--- src/rtl/cpu_pkg.sv ---
`default_nettype none
// ============================================================================
// Module  : cpu_pkg
// Brief   : Shared widths, writeback source indices and register-zero constant
// Revision: 1.0 - initial release
// ============================================================================
package cpu_pkg;
  localparam int DATA_W = 32;
  localparam int ADDR_W = 5;

  // Writeback source indices, also the values held by the round-robin pointer
  localparam int SRC_ALU = 0;
  localparam int SRC_MEM = 1;

  // Writes to this register are accepted but never reach the register file
  localparam logic [4:0] REG_ZERO = 5'd0;
endpackage
`default_nettype wire

--- src/rtl/rr_arb2.sv ---
`default_nettype none
// ============================================================================
// Module  : rr_arb2
// Brief   : Two-requester round-robin arbiter with one-hot grant and pointer
// Revision: 1.0 - initial release
// ============================================================================
module rr_arb2
  import cpu_pkg::*;
(
  input  logic       clk,
  input  logic       reset,
  input  logic       hold,
  input  logic [1:0] req,
  output logic [1:0] grant
);

  logic r_rr;
  logic w_contend;

  assign w_contend = req[SRC_ALU] & req[SRC_MEM];

  // Grant: nothing under hold, the lone requester, or the pointer's pick on contention
  always_comb begin
    grant = 2'b00;
    if (!hold) begin
      if (w_contend) begin
        grant = r_rr ? 2'b10 : 2'b01;
      end else begin
        grant = req;
      end
    end
  end

  // Pointer moves to the loser only when a contended grant actually happens
  always_ff @(posedge clk or negedge reset) begin
    if (!reset) begin
      r_rr <= 1'(SRC_ALU);
    end else if (!hold && w_contend) begin
      r_rr <= grant[SRC_ALU] ? 1'(SRC_MEM) : 1'(SRC_ALU);
    end
  end

endmodule
`default_nettype wire

--- src/rtl/wb_write_arbiter.sv ---
`default_nettype none
// ============================================================================
// Module  : wb_write_arbiter
// Brief   : Arbitrates ALU and memory writebacks onto the single register-file
//           write port, with a registered output stage and read bypass
// Revision: 1.0 - initial release
// ============================================================================
module wb_write_arbiter
  import cpu_pkg::*;
#(
  parameter int DATA_W = cpu_pkg::DATA_W,
  parameter int ADDR_W = cpu_pkg::ADDR_W
) (
  input  logic              clk,
  input  logic              reset,
  input  logic              hold,
  input  logic              aluValid,
  input  logic [ADDR_W-1:0] aluAddr,
  input  logic [DATA_W-1:0] aluData,
  output logic              aluReady,
  input  logic              memValid,
  input  logic [ADDR_W-1:0] memAddr,
  input  logic [DATA_W-1:0] memData,
  output logic              memReady,
  output logic [ADDR_W-1:0] writeAddr,
  output logic [DATA_W-1:0] writeData,
  output logic              writeEnable,
  input  logic [ADDR_W-1:0] readAddr1,
  input  logic [ADDR_W-1:0] readAddr2,
  output logic              byp1,
  output logic              byp2,
  output logic [DATA_W-1:0] bypData1,
  output logic [DATA_W-1:0] bypData2
);

  logic [1:0]        w_grant;
  logic [ADDR_W-1:0] w_selAddr;
  logic [DATA_W-1:0] w_selData;
  logic              w_load;
  logic              r_writeEnable;
  logic [ADDR_W-1:0] r_writeAddr;
  logic [DATA_W-1:0] r_writeData;

  rr_arb2 u_arb (
    .clk   (clk),
    .reset (reset),
    .hold  (hold),
    .req   ({memValid, aluValid}),
    .grant (w_grant)
  );

  assign aluReady = w_grant[SRC_ALU];
  assign memReady = w_grant[SRC_MEM];

  // Winner's request; register-zero grants are consumed without loading a write
  assign w_selAddr = w_grant[SRC_MEM] ? memAddr : aluAddr;
  assign w_selData = w_grant[SRC_MEM] ? memData : aluData;
  assign w_load    = (|w_grant) && (w_selAddr != ADDR_W'(REG_ZERO));

  // Output stage: address and data are zeroed whenever no write is issued
  always_ff @(posedge clk or negedge reset) begin
    if (!reset) begin
      r_writeEnable <= 1'b0;
      r_writeAddr   <= '0;
      r_writeData   <= '0;
    end else if (w_load) begin
      r_writeEnable <= 1'b1;
      r_writeAddr   <= w_selAddr;
      r_writeData   <= w_selData;
    end else begin
      r_writeEnable <= 1'b0;
      r_writeAddr   <= '0;
      r_writeData   <= '0;
    end
  end

  assign writeEnable = r_writeEnable;
  assign writeAddr   = r_writeAddr;
  assign writeData   = r_writeData;

  // Bypass the write in flight to readers of the same non-zero register
  always_comb begin
    byp1     = r_writeEnable && (r_writeAddr == readAddr1) && (readAddr1 != ADDR_W'(REG_ZERO));
    byp2     = r_writeEnable && (r_writeAddr == readAddr2) && (readAddr2 != ADDR_W'(REG_ZERO));
    bypData1 = byp1 ? r_writeData : '0;
    bypData2 = byp2 ? r_writeData : '0;
  end

endmodule
`default_nettype wire
--- config.mk ---
export PLATFORM = asap7
export DESIGN_NAME = wb_write_arbiter
export DESIGN_NICKNAME = d
export VERILOG_FILES = /design/src/rtl/cpu_pkg.sv /design/src/rtl/rr_arb2.sv /design/src/rtl/wb_write_arbiter.sv
export SDC_FILE = /design/constraint.sdc
export NUM_CORES = 1
export LEC_CHECK = 0
export ABC_CLOCK_PERIOD_IN_PS = 250
export BUFFER_PORTS_ARGS = -buffer_cell BUFx2_ASAP7_75t_R
export CAP_MARGIN = 20
export CORE_UTILIZATION = 30
export CORNER = BC
export DETAILED_ROUTE_END_ITERATION = 7
export PLACE_DENSITY = 0.67
export SLEW_MARGIN = 20
export SYNTH_ARGS = -nofsm -noshare
export SYNTH_HDL_FRONTEND = slang
export SYNTH_SLANG_ARGS = --single-unit
--- constraint.sdc ---
# times in ps, capacitances in fF
create_clock -name clk -period 250 [get_ports clk]
set_input_delay 37.5 -clock clk [delete_from_list [all_inputs] [get_ports clk]]
set_output_delay 37.5 -clock clk [all_outputs]
set_load 5 [all_outputs]
After elaboration in Yosys (flattened, before gate mapping):

Cells that the tools add are included.

* bits in registers: 39
* logic and storage cells: 29

* equality and inequality tests: 2
* mux-type cells: 11
* bitwise gates (word level): 1
* reduce and logical (&&, ||, !) cells: 11

Operators with widths (count)
* $mux 32: 4
* $reduce_bool 5->1: 3
* $eq 5x5->1: 2
* $mux 5: 2
* $logic_and 1x1->1: 6
* $mux 2: 3
* $mux 1: 2
* $reduce_or 2->1: 1
* $and 1x1->1: 1
* $logic_not 1->1: 1

Depth between registers and ports, before layout:

Gate-level depths: netlist of run 1.

* depth in word-level cells: 7
* mapped depth: 8
* mapped depth without buffers: 5

Hierarchy:

Synthesis of run 1 repeated with hierarchy kept, for this count alone.

* cells, all modules: 304
* area, all modules: 41.640 um^2

By module, submodules not included
* wb_write_arbiter: times used 1, cells an instance 296, area each 40.562 um^2
* rr_arb2: times used 1, cells an instance 8, area each 1.079 um^2

Worst setup path after synthesis of run 1:

OpenSTA, ideal clock, no wires.

* path type: flip-flop to output port
* start: register r_writeAddr[2], in the netlist writeAddr[2]
* end: output bypData2[10]
* arrival time: 172.9 ps
* data required time: 212.5 ps
* slack: 39.6 ps
* stages on the path, launching flop included: 7
* path through: DFFASRHQNx1 -> BUFx2 -> XNOR2x2 -> OR3x1 -> AO211x2 -> BUFx3 -> NOR2x1

* cells in the longest elaborated chain, start to end: 4

Ends and longest elaborated chain
* start, declared: line wb_write_arbiter.sv:41 `logic [ADDR_W-1:0] r_writeAddr;`
* start signal, assigned: line wb_write_arbiter.sv:68 `r_writeAddr <= w_selAddr;`
* $eq 5x5->1: line wb_write_arbiter.sv:84 `byp2 = r_writeEnable && (r_writeAddr == readAddr2) && (readAddr2 != ADDR_W'(REG_ZERO));`
* $logic_and 1x1->1 (2 in a row): line wb_write_arbiter.sv:84
* $mux 32: line wb_write_arbiter.sv:86 `bypData2 = byp2 ? r_writeData : '0;`
* end, declared: line wb_write_arbiter.sv:33 `output logic [DATA_W-1:0] bypData2`

No other way between the ends.

Worst setup path in the final report of run 1:

* start: register r_writeAddr[2], in the netlist writeAddr[2]
* end: output bypData2[7]

Same word-level chain as after synthesis.

==> results of run 1 <==
[state kept, by name, indices dropped and copies added, names as in the netlist]
name / count
writeData: 32
writeAddr: 5
writeEnable: 1
u_arb.r_rr: 1
[cell type report]
class / instances / area [um2] / share of cell area (%)
Tie cell: 39 / 1.71 / 2.80
Tap cell: 84 / 2.45 / 4.03
Sequential cell: 39 / 14.8 / 24.3
Clock buffer: 8 / 0.889 / 1.46
Timing Repair Buffer: 210 / 17.6 / 28.9
Multi-Input combinational cell: 207 / 21.4 / 35.2
Inverter: 45 / 2.03 / 3.33
[layer usage]
metal | routed length (um) | track usage (%) | part of all wire, % | vias up
M6 | 0 | 0 | 0 | 0
M2 | 381 | 14.8 | 32 | 1884
M5 | 116 | 4.32 | 9.9 | 0
M1 | - | - | - | 1469
M7 | 0 | 0 | 0 | -
M4 | 125 | 3.05 | 11 | 120
M3 | 553 | 14.8 | 47 | 258
[timing repair]
action | CTS | global route
hold buffers | 0 | 0
setup buffers | 2 | 0
gates cloned | 1 | 1
endpoints found under the setup margin | 60 | 66
pin swaps | 0 | 1
resized for setup | 69 | 38
[power breakdown]
group	total [mW]	internal [mW]	leakage (nW)	switching, mW
logic	0.313	0.144	29.0	0.169
registers	0.250	0.208	4.25	0.0420
clock network	0.158	0.0849	0.696	0.0733
[logic make-up (layout without fill, tap and decap cells)]
logic type	after synthesis	count (layout)	synth area share, %
and+or+nand+nor	121	121	28.0
AOI/OAI and AO/OA	77	77	19.8
xor gates and xnor gates	9	9	3.61
DFF	39	39	37.0
other	1	39	0.109
buffers and inverters	74	263	11.5
[worst max path at each step]
stage | end | cells past startpoint
CTS | bypData2[22] | 6
global route | bypData2[31] | 6
finish | bypData2[7] | 6
global placement | bypData2[5] | 7
detailed placement | bypData2[28] | 7
floorplan | bypData2[10] | 6
[through the flow]
| stage | worst slack (ps) | hold WS [ps] |
|---|---|---|
| 6_report | -7.13 | 13.2 |
| 5_1_grt | -15.5 | 15.7 |
| 4_1_cts | -8.02 | 17.1 |
| 3_5_place_dp | 26.4 | 59.5 |
| 3_3_place_gp | 27.9 | 59.5 |
| 2_1_floorplan | 39.6 | 20.6 |
[layout by cell type (no fill, tap or decap)]
cell type / Yosys / final
BUFx2: 18 / 142
OR2x2: 1 / 1
OR3x1: 5 / 5
OR4x1: 3 / 3
AO21x1: 36 / 36
BUFx4: 0 / 5
AND2x2: 4 / 4
AO31x2: 2 / 2
NOR2x1: 68 / 53
AND2x4: 1 / 1
NOR2x2: 0 / 15
INVx1: 44 / 44
AND4x1: 36 / 36
DFFASRHQNx1: 39 / 39
BUFx12: 0 / 1
OA211x2: 3 / 3
OA21x2: 34 / 34
NAND2x1: 1 / 1
TIEHIx1: 1 / 39
BUFx3: 6 / 49
AO211x2: 2 / 2
XNOR2x2: 9 / 9
BUFx6f: 5 / 21
INVx5: 1 / 1
AND3x1: 2 / 2
[worst max-delay path: cells and delay by family, from the launching register on]
kind / cells / cell delay (ps)
flops: 1 / 50
buf+inv: 2 / 38
simple gates: 2 / 31
xor+xnor: 1 / 28
compound gates: 1 / 24
==> key figures, run 1 <==
Route
  – Vias: 3731
  – DRT iter0 DRCs: 101
  – Drt first pass iters: 3
  – Vias/cell: 5.90
  – Drt drc: 0
  – Routed WL: 1.18 mm
  – Routed Antenna Nets: 0
  – Drt wl/cell: 1.86 um

Global route
  – Vias in the first global route: 3767
  – GRT Total Usage: 7.51%
  – Largest net degree at the start of global routing: 40
  – GRT Residual Overflow: 0
  – First-pass GRT wire length: 1.77 mm

Critical path
  – Req. time, crit path: 213 ps
  – Critical-path cell list: XNOR2x2, OR3x1, AO211x2, BUFx6f, NOR2x1, BUFx3
  – Data arrival time of the critical path: 220 ps
  – Worst Setup Start Kind: register
  – CP max stage cell: DFFASRHQNx1
  – R2r startpoint: u_arb.r_rr
  – Critical path class: reg2out
  – Worst reg-to-reg setup slack: 43 ps
  – Slowest cell delay on critical path: 50 ps
  – CP startpoint: writeAddr[2]
  – CP max FO: 12
  – Crit path capture type: output port
  – FF-to-FF End: writeData[2]
  – Reg2Reg Depth: 6

STA
  – RSZ-0062 raised after global routing: true
  – Slew of the pin with the lowest slew margin: 131 ps
  – Top achievable clock speed: roughly 3900 MHz
  – Final setup violation count: 65
  – Final Slew Violations: 0
  – Final period utilization: 103%
  – Hold Violations, Final: 0
  – Final Skew: 1.88 ps
  – Crit path time final: 257 ps
  – Final WS setup: -7.13 ps
  – Relative slew margins: 59.0%
  – Post-Route Setup TNS: -292 ps

Synth
  – Synth area leaders: DFFASRHQNx1 (37%), NOR2x1 (15%), AND4x1 (9.2%)
  – Synthesized area per cell: between 0.1 and 0.15 um2
  – Top cells by count, synth: NOR2x1 (68), INVx1 (44), DFFASRHQNx1 (39), AND4x1 (36), AO21x1 (36)
  – Yosys cell types: 22
  – Synth Warn #: 1
  – #FFs+latches synth: 39
  – Mapped Cells: 321
  – Area fraction of the dominant cell type after synthesis: 37.0%
  – Synth Cell Area: 40.0 um2
  – Top-count cell post-synth: NOR2x1
  – Main synth FF type: DFFASRHQNx1
  – Ys async rst share: 100%
  – Biggest area consumer among synthesized cells: DFFASRHQNx1
  – Post-synthesis sequential area ratio: 37.0%

Clock network
  – CTS Buffer Depth: 2
  – Reg clk slew, reported paths: ~17 ps
  – TritonCTS clock tree: built
  – CTS buffer count: 5
  – Clk sinks: 39
  – Worst-skew pair later-pin latency: 41 ps
  – # H-tree levels: 2
  – Root buf cell: BUFx4

Layout
  – Post-layout util: 46.6%
  – Share of layout cells above drive strength 1: 52.9%
  – Layout Cells excl Fill: 632
  – ANT cells: 0
  – Area Overhead vs Synth: 52.2%
  – # fillers: 678
  – Fin area: 60.8 um2
  – Nets: 636

Pwr
  – PD cells: about 12000 mW/mm2
  – Overall power: ~720 uW
  – Lkg Pwr: 34.0 nW
  – Worst VDD drop: roughly 3.2 mV

Placement
  – Area after DPL: 56.9 um2
  – Routability Congestion: 0.558
  – Placed Cells: 620
  – DP HPWL: 947 um
  – Port Buffers: between 150 and 200

Floorplanning
  – I/O pins: 195
  – Core box area: 130 um2
  – Die area: 183 um2
  – Die Ht: 13.5 um
  – Die Wd: 13.5 um
  – # rows: 42
  – Initial Util: around 30%

Hold path
  – Hold crit path type: in2async

Status
  – Status: finished with violations
  – Failing checks: negative setup slack

Flow run
  – # Max-Cap Violations: 0
(Power assumes the default switching activity.)
==> inputs of run 2 (changes only) <==
RECOVER_POWER = 25   (was default)
TNS_END_PERCENT = 5   (was default)
==> run 2 against run 1 <==
Compared with the run above: wire length decreased by 1.4%; largest power group unchanged; hold slack improved by 0.44 ps; via count increased by 0.62%; critical path depth unchanged; the flow still finishes with violations (negative setup slack); clock skew barely moved; worst setup slack better by 0.073 ps; maximum frequency hardly changed; largest cell class unchanged; first-iteration DRC count grew 8.9%; power shrank 0.83%; sequential share of layout area increased by 0.61 points; cell count is 0.16% lower.
==> key figures, run 2 (synthesis gave the netlist of run 1 again) <==
Layout
  – Nets: roughly 640
  – Area Overhead vs Synth: 48.5%
  – Most common cell after layout, fill and taps aside: BUFx2
  – Max reg flops: 32
  – Layout Cells excl Fill: between 600 and 700
  – ANT cells: 0
  – Post-layout util: 45.5%
  – Most frequent cells in the layout: BUFx2 (142), NOR2x1 (65), BUFx3 (60)
  – Share of layout cells above drive strength 1: 50.6%
  – # fillers: 689

Floorplanning
  – I/O pins: roughly 200
  – # rows: 42
  – Initial Util: between 30% and 40%
  – Die Ht: 13.5 um
  – Core box area: roughly 130 um2
  – Die Wd: 13.5 um
  – Die area: 183 um2

STA
  – Final Skew: around 1.9 ps
  – Min Hold Slack: 13.6 ps
  – Top achievable clock speed: 3890 MHz
  – Final period utilization: 103%
  – Post-Route Setup TNS: -195 ps
  – Slew of the pin with the lowest slew margin: 131 ps
  – Final setup violation count: 57
  – Final Slew Violations: 0
  – Crit path time final: 257 ps
  – Final WS setup: -7.06 ps
  – RSZ-0062 raised after global routing: true
  – Hold Violations, Final: 0
  – Relative slew margins: ~60%

Route
  – Vias/cell: 5.95
  – Drt wl/cell: 1.84 um
  – DR WL M4: 126 um
  – Vias: 3754
  – Drt drc: 0
  – M3 wire length: 535 um
  – Routed Antenna Nets: 0
  – DRT iter0 DRCs: 110
  – WL M2: about 380 um
  – Routed WL: 1.16 mm
  – Top routing layer used: M5
  – Drt first pass iters: 4

Status
  – Status: finished with violations
  – Failing checks: negative setup slack

Clock network
  – CTS buffer count: 5
  – TritonCTS clock tree: built
  – # H-tree levels: 2
  – Cts hold-fix bufs: 0
  – Clk sinks: 39
  – Worst-skew pair later-pin latency: 41 ps
  – Root buf cell: BUFx4
  – Reg clk slew, reported paths: 17 ps
  – CTS Buffer Depth: 2

Placement
  – Placed Cells: 620
  – Port Buffers: 194
  – Routability Congestion: 0.558
  – DP HPWL: around 950 um

Global route
  – Largest net degree at the start of global routing: 40
  – GRT Total Usage: 7.49%
  – Vias in the first global route: 3742
  – GRT Residual Overflow: 0
  – First-pass GRT wire length: 1.76 mm

Critical path
  – Worst reg-to-reg setup slack: 43 ps
  – Critical path class: reg2out
  – Worst Setup Start Kind: register
  – Crit path capture type: output port
  – Data arrival time of the critical path: between 200 and 250 ps
  – CP max FO: 12
  – Req. time, crit path: 213 ps

Pwr
  – Lkg Pwr: 32.3 nW
  – Worst VDD drop: approximately 3.2 mV
  – PD cells: 12000 mW/mm2
  – Overall power: 715 uW

Hold path
  – Hold crit path type: in2async

Flow run
  – # Max-Cap Violations: 0
## run 2: final cells by class
type                       instances  area, um2  share of cell area (%)
timing repair buffer             209       16.8                    28.2
multi-input combinational        207       20.7                    34.9
tie                               39       1.71                    2.87
tap                               84       2.45                    4.13
sequential                        39       14.8                    24.9
inverter                          45       2.03                    3.41
clock buffer                       8      0.889                    1.50
## run 2: power breakdown
| part | leakage, nW | internal [mW] | switching (mW) | total, mW |
|---|---|---|---|---|
| clock | 0.696 | 0.0849 | 0.0728 | 0.158 |
| combinational | 27.3 | 0.143 | 0.167 | 0.310 |
| sequential | 4.25 | 0.208 | 0.0386 | 0.247 |
## run 2: routing by layer
metal  vias up  track usage [%]
M7           -                0
M6           0                0
M5           0             4.36
M4         122             3.00
M3         263             14.7
M2        1902             14.8
M1        1467                -
## run 2: what timing repair did
action,in CTS,in global routing
setup buffers,2,0
endpoints found under the setup margin,60,66
pin swaps,1,0
endpoints found under the hold margin,0,0
resized for setup,42,28
cloned,1,0
## run 2: critical path, cell delays in order (launching register included)
cell and delay (ps):
DFFASRHQNx1 50, XNOR2x2 28, OR3x1 21, AO211x2 24
BUFx6f 20, NOR2x1 10, BUFx3 18
## run 2: path summary, 6_finish.rpt
check / start / end / cells past startpoint
max in group asynchronous: reset / writeData[18] / 1
min: reset / u_arb.r_rr / 1
max: writeAddr[2] / bypData2[7] / 6
max reg2reg: u_arb.r_rr / writeData[2] / 6
min in group clk: aluData[2] / writeData[2] / 3
min reg2reg: u_arb.r_rr / u_arb.r_rr / 1
## run 2: stage by stage
stage               setup slack, ps  cell area, um2
floorplan                      39.6            41.6
global placement               27.9            56.9
detailed placement             26.4            56.9
CTS                           -8.62            58.8
global route                  -14.9            59.4
finish                        -7.06            59.4
==> inputs of run 3 (changes only) <==
==> constraint.sdc (replaced) <==
# times in ps, capacitances in fF
create_clock -name clk -period 250 [get_ports clk]
set_input_delay 50 -clock clk [delete_from_list [all_inputs] [get_ports clk]]
set_output_delay 50 -clock clk [all_outputs]
set_load 5 [all_outputs]
==> run 3 against run 2 <==
Compared with the run above: flip-flop and latch count unchanged; clock power up 8%; the run still ends with negative setup slack unresolved; largest power group unchanged; wire length down 0.78%; maximum frequency down 5.5%.
==> key figures, run 3 (synthesis gave the netlist of run 1 again) <==
Status
  – Status: finished with violations
  – Failing checks: negative setup slack

Layout
  – Most common cell after layout, fill and taps aside: BUFx2
  – Nets: 634
  – Area Overhead vs Synth: 47.0%
  – Max reg flops: 32
  – Most frequent cells in the layout: BUFx2 (154), NOR2x1 (68), BUFx3 (48)
  – Share of layout cells above drive strength 1: 50.0%
  – ANT cells: 0

Clock network
  – Reg clk slew, reported paths: 18 ps
  – Worst-skew pair later-pin latency: 41 ps
  – # H-tree levels: 2
  – Cts hold-fix bufs: 0
  – CTS buffer count: 5
  – TritonCTS clock tree: built
  – Root buf cell: BUFx4
  – Clk sinks: 39
  – Setup bufs post-CTS: 0
  – CTS Buffer Depth: 2

STA
  – Crit path time final: ~270 ps
  – Final WS setup: -22.0 ps
  – Relative slew margins: around three fifths
  – Slew of the pin with the lowest slew margin: 128 ps
  – Final setup violation count: 66
  – Top achievable clock speed: 3680 MHz
  – Final period utilization: 109%
  – Hold Violations, Final: 0
  – RSZ-0062 raised after global routing: true
  – Min Hold Slack: 28.2 ps
  – Final Slew Violations: 0
  – Post-Route Setup TNS: -1139 ps
  – Final Skew: 2.26 ps

Pwr
  – Net Sw Frac: 38.8%
  – Clock share of power: 23.5%
  – Net switching power: 282 uW
  – Internal power: 446 uW
  – PD cells: 12400 mW/mm2
  – Worst VDD drop: 4.23 mV
  – Lkg Pwr: 31.1 nW
  – Combinational share of power: between 40% and 50%
  – Flop pwr share: 33.9%

Critical path
  – Reg2Reg Depth: 5
  – CP startpoint: writeAddr[4]
  – Req. time, crit path: ~200 ps
  – Worst reg-to-reg setup slack: 52 ps
  – Data arrival time of the critical path: 222 ps
  – Worst Setup Start Kind: register
  – R2r startpoint: u_arb.r_rr
  – Critical path class: reg2out
  – Crit path capture type: output port
  – FF-to-FF End: writeData[17]
  – CP max FO: 13
  – Critical Path Sink: bypData1[10]

Floorplanning
  – Initial Util: 30.7%
  – I/O pins: 195
  – Core box area: about 130 um2
  – Die Ht: 13.5 um
  – Die area: 183 um2
  – # rows: 42
  – Die Wd: 13.5 um

Placement
  – Routability Congestion: 0.556
  – DP HPWL: roughly 960 um
  – Port Buffers: 194

Route
  – Vias/cell: roughly 6
  – M3 wire length: ~520 um
  – WL M2: 390 um
  – DR WL M4: 125 um
  – DRT iter0 DRCs: 72
  – Drt first pass iters: 4
  – Routed WL: 1.15 mm
  – Drt wl/cell: roughly 1.8 um
  – Routed Antenna Nets: 0
  – Drt drc: 0
  – Vias: approximately 3800

Global route
  – GRT Total Usage: 7.44%
  – Largest net degree at the start of global routing: 40
  – First-pass GRT wire length: 1.75 mm
  – Vias in the first global route: 3709
  – GRT Residual Overflow: 0

Flow run
  – # Max-Cap Violations: 0

Hold path
  – Hold crit path type: in2async
## run 3: cell count changes in the layout (fill, tap and decap cells not counted), sizes merged
cell / previous run / this run
INV: 45 / 46
BUF: 217 / 215
## run 3: worst max-delay path: stages, from the launching register on
cell and delay [ps]:
DFFASRHQNx1 52, XNOR2x2 28, OR3x1 21, AO211x2 21, BUFx6f 16, NOR2x1 12, BUFx3 18
## run 3: timing repair
action	CTS	global route
pin swaps	1	0
endpoints found under the setup margin	66	66
gates resized for setup	41	0
## run 3: how the worst min path moves through the flow
stage                startpoint       endpoint  slack, ps  depth (start not counted)
global placement     u_arb.r_rr     u_arb.r_rr         60                          1
detailed placement   u_arb.r_rr     u_arb.r_rr         60                          1
CTS                  aluData[5]   writeData[5]         29                          3
finish                    reset     u_arb.r_rr         28                          1
floorplan                 reset     u_arb.r_rr         33                          0
global route        aluData[30]  writeData[30]         28                          3
## run 3: area by class of cell
cell class,count,area (um2)
fill,676,71.6
tap,84,2.45
timing repair buffer,208,16.3
tie,39,1.71
multi-input combinational,207,20.6
inverter,45,2.03
sequential,39,14.8
clock inverter,1,0.0729
clock buffer,7,0.919
## run 3: metrics by stage
step | worst slack (ps) | power, mW | area (um2) | instances | util (%)
after floorplan | 27.1 | 0.477 | 41.6 | 359 | -
after global placement | 14.5 | 0.560 | 57.2 | 622 | 43.8
after detailed placement | 13.1 | 0.561 | 57.2 | 622 | 43.8
after CTS | -21.7 | 0.734 | 58.8 | 630 | 45.1
after global routing | -30.6 | 0.754 | 58.8 | 630 | 45.1
final | -22.0 | 0.728 | 58.8 | 630 | 45.1
## run 3: layer usage
| layer | GRT usage [%] | vias to the layer above | share of wire (%) |
|---|---|---|---|
| M1 | - | 1465 | - |
| M2 | 14.8 | 1900 | 34 |
| M3 | 14.3 | 309 | 45 |
| M4 | 3.18 | 117 | 11 |
| M5 | 4.41 | 2 | 9.7 |
| M6 | 0 | 2 | 0 |
| M7 | 0 | - | 0 |
## run 3: power by group through the flow
stage,Combinational (mW),Clock [mW],Sequential [mW]
floorplan,0.231,0,0.246
global placement,0.309,0,0.251
detailed placement,0.310,0,0.252
CTS,0.311,0.176,0.247
global route,0.323,0.182,0.249
finish,0.310,0.171,0.247
